## src/rtl/ifetch_stage_pkg.sv

```systemverilog
// Shared definitions for the instruction fetch stage: opcodes, fetch FSM
// states and the default reset vector.
package ifetch_stage_pkg;

   localparam logic [31:0] RESET_PC_DEFAULT = 32'h0000_0000;

   localparam logic [5:0] OP_RTYPE = 6'b000000;
   localparam logic [5:0] OP_J     = 6'b000010;
   localparam logic [5:0] OP_BEQ   = 6'b000100;
   localparam logic [5:0] OP_ADDI  = 6'b001000;
   localparam logic [5:0] OP_LW    = 6'b100011;
   localparam logic [5:0] OP_SW    = 6'b101011;

   typedef enum logic [1:0] {
      ST_IDLE  = 2'd0,
      ST_FETCH = 2'd1,
      ST_VALID = 2'd2
   } fetch_state_t;

endpackage

```

## src/rtl/ifetch_stage_npc_calc.sv

```systemverilog
// Next-PC selection for the held instruction: jump beats taken branch,
// otherwise fall through to pc_plus4.
module npc_calc
   import ifetch_stage_pkg::*;
(
   input  logic [31:0] pc_plus4,
   input  logic [31:0] instr,
   input  logic        jump,
   input  logic        branch,
   input  logic        zero,
   output logic [31:0] next_pc
);

   logic [31:0] jump_target;
   logic [31:0] branch_target;
   logic        unused_opcode;

   assign jump_target   = {pc_plus4[31:28], instr[25:0], 2'b00};
   assign branch_target = pc_plus4 + {{14{instr[15]}}, instr[15:0], 2'b00};
   assign unused_opcode = ^instr[31:26];

   always_comb begin
      next_pc = pc_plus4;
      if (jump)
         next_pc = jump_target;
      else if (branch && zero)
         next_pc = branch_target;
   end

endmodule

```

## src/rtl/ifetch_stage.sv

```systemverilog
// Instruction fetch stage: requests one word at pc, holds it until the
// downstream consumes it, then advances pc through npc_calc.
//
// state    | meaning
// ---------+-----------------------------------------------------------
// ST_IDLE  | one cycle after reset release, no request
// ST_FETCH | imem_req high at imem_addr=pc, waiting for imem_ready
// ST_VALID | instr held with instr_valid high, waiting for stall=0
module ifetch_stage
   import ifetch_stage_pkg::*;
#(
   parameter logic [31:0] RESET_PC = RESET_PC_DEFAULT
) (
   input  logic        clk,
   input  logic        rst,
   input  logic        stall,
   input  logic        jump,
   input  logic        branch,
   input  logic        zero,
   output logic        imem_req,
   output logic [31:0] imem_addr,
   input  logic        imem_ready,
   input  logic [31:0] imem_rdata,
   output logic [31:0] instr,
   output logic [5:0]  opcode,
   output logic        instr_valid,
   output logic [31:0] pc_plus4
);

   localparam logic [31:0] START_PC = {RESET_PC[31:2], 2'b00};

   fetch_state_t state;
   logic [31:0]  pc;
   logic [31:0]  next_pc;

   assign imem_addr = pc;
   assign pc_plus4  = pc + 32'd4;
   assign opcode    = instr[31:26];

   npc_calc u_npc_calc (
      .pc_plus4 (pc_plus4),
      .instr    (instr),
      .jump     (jump),
      .branch   (branch),
      .zero     (zero),
      .next_pc  (next_pc)
   );

   always_ff @(posedge clk) begin
      if (rst) begin
         state       <= ST_IDLE;
         pc          <= START_PC;
         instr       <= 32'd0;
         instr_valid <= 1'b0;
         imem_req    <= 1'b0;
      end else begin
         case (state)
            ST_IDLE: begin
               state    <= ST_FETCH;
               imem_req <= 1'b1;
            end
            ST_FETCH: begin
               if (imem_ready) begin
                  instr       <= imem_rdata;
                  instr_valid <= 1'b1;
                  imem_req    <= 1'b0;
                  state       <= ST_VALID;
               end
            end
            ST_VALID: begin
               // jump/branch/zero only matter in the consuming cycle
               if (!stall) begin
                  pc          <= {next_pc[31:2], 2'b00};
                  instr_valid <= 1'b0;
                  imem_req    <= 1'b1;
                  state       <= ST_FETCH;
               end
            end
            default: begin
               state    <= ST_IDLE;
               imem_req <= 1'b0;
            end
         endcase
      end
   end

endmodule

```

## config.mk

```make
export PLATFORM = ihp-sg13g2
export DESIGN_NAME = ifetch_stage
export DESIGN_NICKNAME = d
export VERILOG_FILES = /design/src/rtl/ifetch_stage_pkg.sv /design/src/rtl/ifetch_stage_npc_calc.sv /design/src/rtl/ifetch_stage.sv
export SDC_FILE = /design/constraint.sdc
export NUM_CORES = 1
export LEC_CHECK = 0
export ABC_AREA = 0
export BUFFER_PORTS_ARGS = -buffer_cell sg13g2_buf_2
export CAP_MARGIN = 20
export CORE_ASPECT_RATIO = 1.1
export CORE_MARGIN = 20
export CORE_UTILIZATION = 35
export CTS_CLUSTER_SIZE = 5
export DETAILED_ROUTE_END_ITERATION = 7
export MAX_ROUTING_LAYER = Metal4
export SLEW_MARGIN = 25
export SYNTH_ARGS = -nofsm -noshare
export SYNTH_HDL_FRONTEND = slang
export SYNTH_SLANG_ARGS = --single-unit
export TNS_END_PERCENT = 10
```

## constraint.sdc

```tcl
create_clock -name clk -period 2.73 [get_ports clk]
set_input_delay 0.546 -clock clk [delete_from_list [all_inputs] [get_ports clk]]
set_output_delay 0.546 -clock clk [all_outputs]
set_load 0.005 [all_outputs]
```

## ihp-sg13g2_excerpts/config.mk

```make
# Some lines of ihp-sg13g2/config.mk
# A value set with ?= is a default, which the design's own settings replace.
export DONT_USE_CELLS += \
sg13g2_lgcp_1 \
sg13g2_sighold \
sg13g2_slgcp_1 \
sg13g2_dfrbp_2
export CORE_MARGIN ?= 17.5
export PLACE_DENSITY ?= 0.65
export MIN_ROUTING_LAYER    ?= Metal2
export MAX_ROUTING_LAYER    ?= Metal5
```

## ihp-sg13g2_excerpts/tech.lef

```lef
# Some lines of ihp-sg13g2/lef/sg13g2_tech.lef
LAYER Metal1
  TYPE ROUTING ;
  DIRECTION HORIZONTAL ;
  PITCH 0.42 ;
  WIDTH 0.16 ;
END Metal1
LAYER Metal2
  TYPE ROUTING ;
  DIRECTION VERTICAL ;
  PITCH 0.48 ;
  WIDTH 0.20 ;
END Metal2
LAYER Metal3
  TYPE ROUTING ;
  DIRECTION HORIZONTAL ;
  PITCH 0.42 ;
  WIDTH 0.20 ;
END Metal3
LAYER Metal4
  TYPE ROUTING ;
  DIRECTION VERTICAL ;
  PITCH 0.48 ;
  WIDTH 0.20 ;
END Metal4
LAYER Metal5
  TYPE ROUTING ;
  DIRECTION HORIZONTAL ;
  PITCH 0.42 ;
  WIDTH 0.20 ;
END Metal5
# Some lines of ihp-sg13g2/lef/sg13g2_stdcell.lef
SITE CoreSite
  CLASS CORE ;
  SIZE 0.48 BY 3.78 ;
END CoreSite
```

## ihp-sg13g2_excerpts/setRC.tcl

```tcl
# Some lines of ihp-sg13g2/setRC.tcl
# kohm/um and pF/um, for estimates until the routed wires are extracted.
set_layer_rc -layer Metal2 -resistance 2.53519E-03 -capacitance 1.69121E-04
set_layer_rc -layer Metal3 -resistance 1.54329E-03 -capacitance 1.82832E-04
set_layer_rc -layer Metal4 -resistance 6.31424E-04 -capacitance 1.66454E-04
set_layer_rc -layer Metal5 -resistance 6.84051E-04 -capacitance 8.57431E-05
set_wire_rc -signal -resistance 2.07259E-03 -capacitance 1.73072E-04
set_wire_rc -clock -resistance 2.48603E-03 -capacitance 1.44812E-04
```

## ihp-sg13g2_excerpts/cells.lib

```liberty
/* Excerpt of the cell library that the flow read, with its values unchanged. It holds, for a
   selection of cell families, the type with the most instances after synthesis (run 1). Some cells
   of the worst setup path after layout (run 1) are included. Some of that path's arcs have their
   delay table, in full. Further tables are examples, with their first few index points only. Other
   cells, attributes and tables are omitted. */
/* ihp-sg13g2/lib/sg13g2_stdcell_typ_1p20V_25C.lib */
library (sg13g2_stdcell_typ_1p20V_25C) {
  delay_model : table_lookup;
  capacitive_load_unit (1,pf);
  leakage_power_unit : "1pW";
  time_unit : "1ns";
  voltage_unit : "1V";
  nom_temperature : 25;
  nom_voltage : 1.2;
  operating_conditions (sg13g2_stdcell_typ_1p20V_25C) {
    process : 1;
    temperature : 25;
    voltage : 1.2;
  }
  power_lut_template (POWER_7x7ds1) {
    variable_1 : input_transition_time;
    variable_2 : total_output_net_capacitance;
  }
  lu_table_template (TIMING_DELAY_7x7ds1) {
    variable_1 : input_net_transition;
    variable_2 : total_output_net_capacitance;
  }
  cell (sg13g2_a21oi_1) {
    area : 9.072;
    cell_leakage_power : 114.477;
    pin (Y) {
      direction : "output";
      function : "!((A1*A2)+B1)";
      internal_power () {
        related_pin : "B1";
        rise_power (POWER_7x7ds1) {
          index_1 ("0.0186, 0.0966");
          index_2 ("0.001, 0.0234, 0.039");
          values ( \
            "0.00220478, 0.00264468, 0.0026041", \
            "0.00214634, 0.00240001, 0.00244723" \
          );
        }
      }
    }
    pin (A1) {
      direction : "input";
      capacitance : 0.00301392;
    }
    pin (A2) {
      direction : "input";
      capacitance : 0.00304949;
    }
    pin (B1) {
      direction : "input";
      capacitance : 0.00287829;
    }
  }
  cell (sg13g2_buf_1) {
    area : 7.2576;
    cell_leakage_power : 110.317;
    pin (X) {
      direction : "output";
      function : "A";
      timing () {
        related_pin : "A";
        timing_sense : positive_unate;
        timing_type : combinational;
        cell_rise (TIMING_DELAY_7x7ds1) {
          index_1 ("0.0186, 0.0966, 0.174, 0.3294, 0.6408, 1.263, 2.5074");
          index_2 ("0.001, 0.0234, 0.039, 0.0648, 0.108, 0.18, 0.3");
          values ( \
            "0.0497009, 0.115315, 0.158891, 0.230819, 0.350969, 0.551218, 0.884669", \
            "0.0829743, 0.149228, 0.192875, 0.26469, 0.385024, 0.585176, 0.91895", \
            "0.103788, 0.170779, 0.214343, 0.286279, 0.406452, 0.606907, 0.940268", \
            "0.132908, 0.202704, 0.246186, 0.317797, 0.437829, 0.63809, 0.971759", \
            "0.172056, 0.249008, 0.292117, 0.363637, 0.483223, 0.683356, 1.01661", \
            "0.224761, 0.315172, 0.358203, 0.429152, 0.5489, 0.747993, 1.08054", \
            "0.295565, 0.406667, 0.45348, 0.525325, 0.64542, 0.845755, 1.1786" \
          );
        }
      }
    }
    pin (A) {
      direction : "input";
      capacitance : 0.00226339;
    }
  }
  cell (sg13g2_nand2_1) {
    area : 7.2576;
    cell_leakage_power : 81.2456;
    pin (Y) {
      direction : "output";
      function : "!(A*B)";
      internal_power () {
        related_pin : "B";
        rise_power (POWER_7x7ds1) {
          index_1 ("0.0186, 0.0966");
          index_2 ("0.001, 0.0234");
          values ( \
            "0.00191815, 0.00206323", \
            "0.00176814, 0.00192937" \
          );
        }
      }
    }
    pin (A) {
      direction : "input";
      capacitance : 0.00288593;
    }
    pin (B) {
      direction : "input";
      capacitance : 0.00297812;
    }
  }
  cell (sg13g2_nor2_1) {
    area : 7.2576;
    cell_leakage_power : 82.9235;
    pin (Y) {
      direction : "output";
      function : "!(A+B)";
    }
    pin (A) {
      direction : "input";
      capacitance : 0.00304068;
    }
    pin (B) {
      direction : "input";
      capacitance : 0.00291906;
    }
  }
  cell (sg13g2_nor4_2) {
    area : 21.7728;
    pin (Y) {
      direction : "output";
      function : "!(A+B+C+D)";
      timing () {
        related_pin : "B";
        timing_sense : negative_unate;
        timing_type : combinational;
        cell_rise (TIMING_DELAY_7x7ds1) {
          index_1 ("0.0186, 0.0966, 0.174, 0.3294, 0.6408, 1.263, 2.5074");
          index_2 ("0.001, 0.0468, 0.078, 0.1296, 0.216, 0.36, 0.6");
          values ( \
            "0.106402, 0.381209, 0.565723, 0.870422, 1.38039, 2.23012, 3.64633", \
            "0.131772, 0.407908, 0.592791, 0.898184, 1.40872, 2.25888, 3.6756", \
            "0.148284, 0.429142, 0.614416, 0.91995, 1.43094, 2.28123, 3.69725", \
            "0.171035, 0.469407, 0.655678, 0.961455, 1.47611, 2.32276, 3.73989", \
            "0.198486, 0.541047, 0.735455, 1.04524, 1.55715, 2.40812, 3.82583", \
            "0.229612, 0.652975, 0.869757, 1.19948, 1.724, 2.5772, 3.99471", \
            "0.283305, 0.82364, 1.08197, 1.45514, 2.02385, 2.90841, 4.33699" \
          );
        }
      }
    }
    pin (A) {
      direction : "input";
      capacitance : 0.00575888;
    }
    pin (B) {
      direction : "input";
      capacitance : 0.00571716;
    }
    pin (C) {
      direction : "input";
      capacitance : 0.00567206;
    }
    pin (D) {
      direction : "input";
      capacitance : 0.00553397;
    }
  }
  cell (sg13g2_xnor2_1) {
    area : 14.5152;
    pin (Y) {
      direction : "output";
      function : "!(A^B)";
      timing () {
        related_pin : "B";
        timing_sense : non_unate;
        timing_type : combinational;
        cell_rise (TIMING_DELAY_7x7ds1) {
          index_1 ("0.0186, 0.0966, 0.174, 0.3294, 0.6408, 1.263, 2.5074");
          index_2 ("0.001, 0.0234, 0.039, 0.0648, 0.108, 0.18, 0.3");
          values ( \
            "0.04714, 0.18021, 0.270233, 0.418857, 0.667403, 1.08137, 1.77114", \
            "0.0754391, 0.216223, 0.306536, 0.455278, 0.70431, 1.11826, 1.80917", \
            "0.0931871, 0.250497, 0.341779, 0.490536, 0.739384, 1.15429, 1.84316", \
            "0.117208, 0.310498, 0.410206, 0.56315, 0.812356, 1.22616, 1.91621", \
            "0.149833, 0.402467, 0.524303, 0.697577, 0.959387, 1.37655, 2.06584", \
            "0.191337, 0.52849, 0.685582, 0.903255, 1.20989, 1.66133, 2.36013", \
            "0.243792, 0.692733, 0.905899, 1.19166, 1.58563, 2.13011, 2.91259" \
          );
        }
      }
    }
    pin (A) {
      direction : "input";
      capacitance : 0.00562179;
    }
    pin (B) {
      direction : "input";
      capacitance : 0.00508831;
    }
  }
}
```

Cells and area after synthesis (run 1), for the excerpt's cell types
{ "synth_cell_usage": {"columns": ["cell", "count", "total_area_um2"], "rows": [
  ["nand2_1", 124, 899.9],
  ["a21oi_1", 92, 834.6],
  ["buf_1", 92, 667.7],
  ["nor2_1", 78, 566.1],
  ["xnor2_1", 29, 420.9],
  ["nor4_2", 2, 43.5],
  ["other types (29)", 471, 7472.8],
  ["all cells", 888, 10905.6]
]} }

Slew, load and delay along the final worst setup path (run 1)
Extracted parasitics: loads include the wires, and delays are computed at the effective capacitance, not at the whole load.
{ "layout_path_start": {"kind": "reg-to-output", "launch_clk_at_ns": 0.2998} }
{ "layout_path_arcs": {"columns": ["cell", "arc", "edges", "wire_delay_in_ns", "in_slew_ns", "fanout", "load_pF", "cell_delay_ns"], "rows": [
  ["dfrbpq_1", "CLK to Q", "rise to rise", 0.0000, 0.0295, 3, 0.0118, 0.1930],
  ["nand4_1", "D to Y", "rise to fall", 0.0001, 0.0569, 1, 0.0035, 0.1160],
  ["buf_2", "A to X", "fall to fall", 0.0000, 0.0805, 5, 0.0207, 0.1166],
  ["buf_4", "A to X", "fall to fall", 0.0004, 0.0448, 8, 0.0366, 0.0994],
  ["nor4_2", "B to Y", "fall to rise", 0.0009, 0.0418, 2, 0.0172, 0.2111],
  ["buf_2", "A to X", "rise to rise", 0.0004, 0.2066, 4, 0.0175, 0.1514],
  ["nand4_1", "C to Y", "rise to fall", 0.0004, 0.0518, 2, 0.0152, 0.2036],
  ["nor2_2", "B to Y", "fall to rise", 0.0002, 0.2120, 2, 0.0078, 0.0978],
  ["buf_1", "A to X", "rise to rise", 0.0001, 0.0789, 1, 0.0055, 0.0886],
  ["buf_1", "A to X", "rise to rise", 0.0001, 0.0336, 4, 0.0175, 0.1043],
  ["xnor2_1", "B to Y", "rise to rise", 0.0001, 0.0787, 5, 0.0298, 0.2447],
  ["buf_2", "A to X", "rise to rise", 0.0004, 0.2668, 1, 0.0070, 0.1486]
]} }
{ "layout_path_end": {"arrival_ns": 2.0778, "t_required_ns": 2.1840, "path_slack_ns": 0.1062} }

==> reports/results.ini, run 1 <==
[synth]
netlist_area_mm2=0.0109
synthFlopType=dfrbpq_1
ys_types=35
syn_inst=888
syn_area_per_cell_um2=12.3
yosysWarnings=1
yosysSeqAreaShare_pct=29.2
synth_seq_cells=65

[sta]
timing.fmax_ghz=0.381
maxSlewHeadroom_pct=86.5
finalSetupViolCount=0
worstMarginPinSlew_ps=338
timing.final.ws_setup_ps=106
fin_crit_ps=2620
drv_fanout=1
rsz0062_at_grt=true
fin_worst_skew_ps=2.95
layout_worst_path_cycle_share_pct=96.1
hold_violations=0
slew_viol_final=0
setup_tns_ps=0

[finish]
n_antenna_cell=0
final_nets=1178
fin_util_pct=44.8
layout-drive-gt1-share_pct=15.8
stdcell_area_mm2=0.0137
nFillCells=1985
syn_to_final_growth_pct=25.2

[grt]
grt_max_degree=17
grt_pass1_vias=6808
grtUsageTotal_pct=11.8
antenna_found_initial=0
grt-ovfl-total=0
grt_pass1_wl_mm=46.0

[route]
drt_iter0_drc=391
wl_metal3_mm=14.4
drt-wirelength-per-cell_um=26.3
antenna_left=0
vias=6966
wl_metal4_mm=1.45
metal2_length_mm=14.4
drc=0
vias_per_cell=6.05
totalWireLength_mm=30.3
drt-pass1-iter-count=4

[floorplan]
row_count=48
dieWidth_um=208
core_mm2=0.0305
start_util_pct=35.8
ios=143
n_tap_cell=0
die_area_mm2=0.0469
fp.dieH_um=225

[clock_network]
cts_tree=done
htreeDepth=4
cts_root_buffer=buf_8
cts_buffers=17
clk-insertion-delay-late_ps=300
cts_sinks=65
clk_pin_slew_ps=30
cts_max_path_buffers=2
cts-hold-fix-buffers=0

[worst_hold_path]
min-delay-start=instr_valid
hold_path_class=flip-flop to flip-flop

[critical_path]
r2r-start=imem_addr[5]
crit_required_ps=2180
end_kind=primary output
criticalPathCategory=flip-flop to primary output
critical_path.max_fanout=8
start_kind=flip-flop
critPathLaunch=imem_addr[5]
cp.arrival_ps=2080

[placement]
portBuffers=138
detailed_place_hpwl_mm=24.1
place.gp.congestion=0.711
place_ws_ps=63.2
place_area_mm2=0.0126

[outcome]
status=finished, violations left
violations=fanout limit

[power]
leakagePower_nw=1100
power_density_mw_per_mm2=211
irDropWorstVdd_mv=10.5
total_power_mw=2.88

[job]
max_cap_viol_count=0

## critical path, stage by stage, from the launching register on
cell	delay (ps)
dfrbpq_1	190
nand4_1	120
buf_2	120
buf_4	100
nor4_2	210
buf_2	150
nand4_1	200
nor2_2	100
buf_1	90
buf_1	100
xnor2_1	240
buf_2	150
## registers in the layout, summed over array words and instances (netlist names)
register,cells
imem_addr,30
instr_valid,1
instr,32
state,2
## metal layers
layer	vias to the layer above	GRT usage (%)	part of all wire, %
Metal5	-	-	0
Metal2	3177	19.8	48
Metal3	249	14.7	48
Metal1	3540	-	-
Metal4	0	0.140	4.8
## cell families after synthesis
group / after synthesis / synth area share [%]
AO/OA/AOI/OAI: 214 / 19.6
other: 2 / 0.133
AND/OR/NAND/NOR: 395 / 31.6
XOR/XNOR: 38 / 5.06
flip-flops: 65 / 29.2
multiplexers: 27 / 4.49
buffers and inverters: 147 / 9.90
## path summary, 6_finish.rpt
check                   to  slack [ps]  cells past startpoint
min reg2reg    instr_valid         310                      2
max           pc_plus4[27]         110                     11
max reg2reg  imem_addr[14]         170                     18
min            instr_valid         310                      2
## cell usage after synthesis, types with 19 or more instances
| cell | n | area (um2) |
|---|---|---|
| mux2_1 | 27 | 490 |
| and2_1 | 19 | 172 |
| a22oi_1 | 20 | 217 |
| a221oi_1 | 24 | 348 |
| buf_1 | 92 | 668 |
| xnor2_1 | 29 | 421 |
| nand4_1 | 26 | 283 |
| nand2_1 | 124 | 900 |
| nand3_1 | 28 | 254 |
| nor3_1 | 29 | 263 |
| inv_1 | 40 | 218 |
| a21oi_1 | 92 | 835 |
| o21ai_1 | 69 | 626 |
| dfrbpq_1 | 65 | 3180 |
| nor2_1 | 78 | 566 |
## layout by cell type (no fill, tap or decap), types with 3 or more instances in the layout
cell and n:
buf_2 151, nand2_1 123, buf_1 117, a21oi_1 92
nor2_1 77, o21ai_1 69, dfrbpq_1 65, tiehi 65
inv_1 54, xnor2_1 29, nor3_1 29, nand3_1 28
mux2_1 27, nand4_1 26, a221oi_1 24, a22oi_1 20
and2_1 19, nor2b_1 16, nand2b_1 16, buf_16 16
nor4_1 15, or2_1 10, xor2_1 9, a21o_1 9
nand3b_1 8, or3_1 7, and3_1 6, tielo 4
or4_1 3, nor4_2 3, and4_1 3, buf_4 3
## final cells by class
type | instances | area (um2) | share of cell area (%)
clock inverter | 15 | 81.6 | 0.598
inverter | 41 | 227 | 1.66
sequential | 65 | 3180 | 23.3
clock buffer | 17 | 749 | 5.49
timing repair buffer | 271 | 2260 | 16.6
multi-input combinational | 674 | 6650 | 48.7
tie | 69 | 501 | 3.67
## power breakdown
part / internal (mW) / switching [mW] / total (mW)
Sequential: 1.33 / 0.0231 / 1.35
Combinational: 0.0929 / 0.147 / 0.240
Clock: 0.893 / 0.397 / 1.29
Total: 2.31 / 0.567 / 2.88
## repair_timing
item / CTS / global route
pin swaps: 1 / 13
setup buffers: 2 / 26
gates resized for setup: 0 / 13
setup endpoints to repair: 5 / 23
## stage by stage
step	instances	hold WS, ps
CTS	1126	311
detailed placement	1092	303
finish	1152	306
global route	1152	332
floorplan	955	293
global placement	1092	297
Note: power is estimated with default switching activity, not from simulation.
==> run 2, diff against run 1 <==
CORE_UTILIZATION = 32   (was 35)
SETUP_SLACK_MARGIN = 0.4   (was default)
==> reports/results.ini, run 2 (same netlist as run 1, synthesis figures left out) <==
[outcome]
status=finished, violations left
violations=fanout limit

[clock_network]
cts_max_path_buffers=2  ; unchanged
cts_root_buffer=buf_8
htreeDepth=4  ; unchanged
clk-insertion-delay-late_ps=310  ; about the same
cts_sinks=65  ; unchanged
cts-hold-fix-buffers=0  ; unchanged
cts_buffers=17  ; unchanged
cts_tree=done
clk_pin_slew_ps=30  ; about the same

[route]
drt-pass1-iter-count=5  ; +1
drt_iter0_drc=470  ; +20%
antenna_left=0  ; unchanged
drt-wirelength-per-cell_um=26.7  ; +1.7%
vias=7084  ; +1.7%
vias_per_cell=5.96  ; -1.4%
drc=0  ; unchanged
totalWireLength_mm=31.7  ; +4.8%

[floorplan]
ios=143  ; unchanged
start_util_pct=32.8  ; -2.9 points
dieWidth_um=216  ; +3.7%
row_count=50  ; +4.2%
core_mm2=0.0332  ; +8.9%
die_area_mm2=0.0505  ; +7.6%
n_tap_cell=0  ; unchanged
fp.dieH_um=234  ; +3.8%

[grt]
grt_use_metal3_pct=13.2  ; -1.5 points
grt.metal2_usage_pct=19.9  ; +0.13 points
grt_pass1_vias=6867  ; +0.87%
busiest_layer=Metal2
grt_max_degree=17  ; unchanged
grt_use_metal4_pct=0.255  ; +0.12 points
grt-ovfl-total=0  ; unchanged
antenna_found_initial=0  ; unchanged
grt_pass1_wl_mm=47.2  ; +2.6%
grtUsageTotal_pct=11.3  ; -0.47 points

[sta]
maxSlewHeadroom_pct=84.4  ; -2.1 points
whs_ps=310  ; +4.32 ps
finalSetupViolCount=0  ; unchanged
hold_violations=0  ; unchanged
fin_crit_ps=2650  ; +30.2 ps
slew_viol_final=0  ; unchanged
worstMarginPinSlew_ps=391  ; +52.5 ps
timing.final.ws_setup_ps=75.9  ; -30.2 ps
fin_worst_skew_ps=15.1  ; +12.1 ps
rsz0062_at_grt=true
timing.fmax_ghz=0.377  ; -1.1%
layout_worst_path_cycle_share_pct=97.2  ; +1.1 points
drv_fanout=1  ; unchanged

[placement]
place.gp.congestion=0.699  ; -1.6%
detailed_place_hpwl_mm=24.5  ; +1.4%
portBuffers=138  ; unchanged
place_ws_ps=20.3  ; -42.9 ps
place_area_mm2=0.0126  ; about the same

[critical_path]
crit_top_cell=buf_1
critical_path.max_fanout=4  ; -4
start_kind=flip-flop
crit_required_ps=2900  ; +720 ps
slowest_delay_ps=210  ; -30 ps
end_kind=flip-flop
critPathSlowestCell=and4_2
cp.arrival_ps=2830  ; +750 ps
criticalPathCategory=flip-flop to flip-flop

[power]
power_density_mw_per_mm2=203  ; -3.9%
leakagePower_nw=1250  ; +13%
irDropWorstVdd_mv=7.15  ; -32%

[finish]
layout-drive-gt1-share_pct=19.9  ; +4.2 points
fin_util_pct=43.0  ; -1.8 points
stdcell_area_mm2=0.0143  ; +4.5%
n_antenna_cell=0  ; unchanged
final_cell_mix=160 x buf_2, 136 x buf_1, 119 x nand2_1
final_nets=1214  ; +3.1%
largest_reg_flops=32  ; unchanged
top_register=instr
syn_to_final_growth_pct=30.8
final_common_cell=buf_2

[worst_hold_path]
hold_path_class=flip-flop to flip-flop

[job]
max_cap_viol_count=0  ; unchanged

run 2: layout make-up:
cell class	count	area (um2)
clock inverters	15	81.6
tie cells	69	501
repair buffers	307	2700
multi-input cells	674	6810
fillers	2148	18900
flip-flops and latches	65	3190
inverters	41	232
clock buffers	17	749
run 2: stage by stage:
step / instances / total power, mW / setup TNS, ps
2_1_floorplan: 955 / 1.50 / 0
3_3_place_gp: 1089 / 1.60 / 0
3_5_place_dp: 1089 / 1.60 / 0
4_1_cts: 1176 / 2.91 / 0
5_1_grt: 1188 / 2.99 / -132
6_report: 1188 / 2.89 / 0
run 2: worst max-delay path, delay by kind of cell (launching register included):
| kind | cells | cell delay [ps] |
|---|---|---|
| AND/OR/NAND/NOR | 7 | 520 |
| flip-flops | 1 | 200 |
| buffers and inverters | 23 | 1550 |
| XOR/XNOR | 1 | 120 |
| AO/OA/AOI/OAI | 2 | 110 |
run 2: metal layers:
layer | share of wire [%] | vias up | routed length (um)
Metal4 | 4.4 | 0 | 1410
Metal5 | 0 | - | 0
Metal2 | 50 | 3250 | 15800
Metal3 | 46 | 213 | 14500
Metal1 | - | 3621 | -
run 2: path summary, 6_finish.rpt:
| check | from | end | slack [ps] | depth (start not counted) |
|---|---|---|---|---|
| setup / recovery | imem_addr[4] | imem_addr[6] | 80 | 33 |
| hold / removal | instr[31] | instr[31] | 310 | 2 |
| setup reg to reg | imem_addr[4] | imem_addr[6] | 80 | 33 |
| hold reg to reg | instr[31] | instr[31] | 310 | 2 |
run 2: power by group:
part	total, mW	switching (mW)	internal, mW
clock	1.29	0.399	0.894
sequential	1.35	0.0238	1.33
combinational	0.247	0.151	0.0961
run 2: what timing repair did:
action,CTS,global route
setup buffers,55,12
pin swaps,25,62
gates resized for setup,21,59
endpoints found under the setup margin,37,41
==> run 3, diff against run 2 <==
CORE_ASPECT_RATIO = 0.9   (was 1.1)
==> reports/results.ini, run 3 (same netlist as run 1, synthesis figures left out) <==
[outcome]
status=finished, violations left
violations=fanout limit

[clock_network]
cts_sinks=65  ; unchanged
cts_max_path_buffers=2  ; unchanged
clk_pin_slew_ps=30  ; about the same
cts_buffers=17  ; unchanged
clk-insertion-delay-late_ps=300  ; about the same
htreeDepth=4  ; unchanged
cts-hold-fix-buffers=0  ; unchanged
cts_root_buffer=buf_8
cts_tree=done

[critical_path]
critPathBufInv=4  ; -83%
timing.rr.end=imem_addr[29]
criticalPathCategory=flip-flop to flip-flop
critical_path.max_fanout=8  ; +4
r2r-start=imem_addr[4]
end_kind=flip-flop
path_depth=15  ; -55%
start_kind=flip-flop
crit_required_ps=2910  ; about the same
slowest_delay_ps=260  ; +50 ps
crit_chain=nand4_1 > buf_2 > buf_8 > or4_1 > or3_1 > xnor2_1 > inv_1 > nand4_1 > or3_1 > o21ai_1 > buf_1 > nand4_1 > or3_1 > nand3_1 > mux2_1
cp.arrival_ps=2820  ; about the same
rr_worst_depth=15  ; -55%
critPathSlowestCell=or4_1
path_delay_family=simple AND/OR/NAND/NOR gates
reg2reg_setup_slack_ps=90  ; +20 ps

[finish]
stdcell_count=1216  ; +2.4%
multi_input_comb_area_mm2=0.00685  ; +0.67%
syn_to_final_growth_pct=35.0
top_register=instr
final_cell_mix=173 x buf_2, 137 x buf_1, 118 x nand2_1
stdcell_area_mm2=0.0147  ; +3.2%
layout-drive-gt1-share_pct=22.7  ; +2.7 points
final_common_cell=buf_2
final_nets=1242  ; +2.3%
largest_reg_flops=32  ; unchanged
nFillCells=2090  ; -2.7%
n_antenna_cell=0  ; unchanged
seqCellArea_mm2=0.00320  ; +0.17%

[grt]
grt_pass1_wl_mm=49.1  ; +4.1%
grt-ovfl-total=0  ; unchanged
antenna_found_initial=0  ; unchanged
grt_pass1_vias=7224  ; +5.2%
grtUsageTotal_pct=11.9  ; +0.56 points
grt_max_degree=17  ; unchanged

[sta]
timing.fmax_ghz=0.379  ; +0.58%
timing.final.ws_setup_ps=91.2  ; +15.2 ps
rsz0062_at_grt=true
fin_worst_skew_ps=13.0  ; -2.03 ps
hold_violations=0  ; unchanged
setup_tns_ps=0  ; unchanged
drv_fanout=1  ; unchanged
worstMarginPinSlew_ps=356  ; -34.4 ps
fin_crit_ps=2640  ; -15.2 ps
slew_viol_final=0  ; unchanged
whs_ps=310  ; -0.146 ps
layout_worst_path_cycle_share_pct=96.7  ; -0.56 points
maxSlewHeadroom_pct=85.8  ; +1.4 points
finalSetupViolCount=0  ; unchanged

[floorplan]
core_mm2=0.0331  ; -0.41%
start_util_pct=33.0  ; +0.14 points
row_count=45  ; -10%
fp.dieH_um=215  ; -7.9%
ios=143  ; unchanged
n_tap_cell=0  ; unchanged
dieWidth_um=235  ; +8.6%
die_area_mm2=0.0505  ; about the same

[route]
totalWireLength_mm=33.4  ; +5.2%
drt_iter0_drc=474  ; +0.85%
vias=7385  ; +4.2%
drt-pass1-iter-count=4  ; -1
drt-wirelength-per-cell_um=27.4  ; +2.7%
drc=0  ; unchanged
vias_per_cell=6.07  ; +1.8%
antenna_left=0  ; unchanged

[placement]
place.gp.congestion=0.722  ; +3.3%
portBuffers=138  ; unchanged
placed_cells=1096  ; +0.64%
detailed_place_hpwl_mm=25.4  ; +3.8%
place_area_mm2=0.0126  ; +0.33%
place_ws_ps=31.8  ; +11.5 ps

[power]
irDropWorstVdd_mv=5.69  ; -20%
power_density_mw_per_mm2=197  ; -3.0%
leakagePower_nw=1220  ; -1.8%

[job]
max_cap_viol_count=0  ; unchanged

[worst_hold_path]
worstHoldPathCells=2  ; unchanged
hold_path_class=flip-flop to flip-flop
hold_end=instr[30]
min-delay-start=instr[30]

## run 3: timing repair
item,4_1_cts,5_1_grt
endpoints found under the setup margin,35,40
setup buffers,62,26
pin swaps,24,81
resized for setup,25,98
## run 3: area by class of cell
type                       count  area share, %
clock buffer                  17           5.09
clock inverter                15          0.555
inverter                      41           1.59
multi-input combinational    674           46.5
sequential                    65           21.7
tie                           69           3.40
timing repair buffer         335           21.1
## run 3: routing by layer
metal   share of wire [%]  vias up  wire (um)  global-route usage (%)
Metal5                  0        -          0                       -
Metal4                6.0        0       1990                   0.291
Metal3                 48      330      16000                    14.9
Metal2                 46     3370      15400                    19.5
Metal1                  -     3685          -                       -
## run 3: how the worst max path moves through the flow
stage                     slack (ps)          from             to
after floorplan                  310  imem_addr[3]  imem_addr[29]
after global placement           160  imem_addr[2]  imem_addr[27]
after detailed placement          30  imem_addr[4]  imem_addr[29]
after CTS                        230  imem_addr[2]   pc_plus4[31]
after global routing             -70  imem_addr[2]  imem_addr[29]
final                             90  imem_addr[4]  imem_addr[29]
## run 3: through the flow
| stage | utilization (%) | total power [mW] |
|---|---|---|
| global route | 44.5 | 3.00 |
| global placement | 38.1 | 1.60 |
| detailed placement | 38.1 | 1.60 |
| floorplan | - | 1.50 |
| CTS | 42.4 | 2.90 |
| finish | 44.5 | 2.90 |
## run 3: report_power, final
group | switching [mW] | internal (mW)
Sequential | 0.0266 | 1.33
Combinational | 0.153 | 0.0977
Clock | 0.397 | 0.893
Total | 0.576 | 2.32
## run 3: worst min-delay path, stage by stage, from the launching register on
cell and delay, ps:
dfrbpq_1 180, nand2_1 40, a21oi_1 50
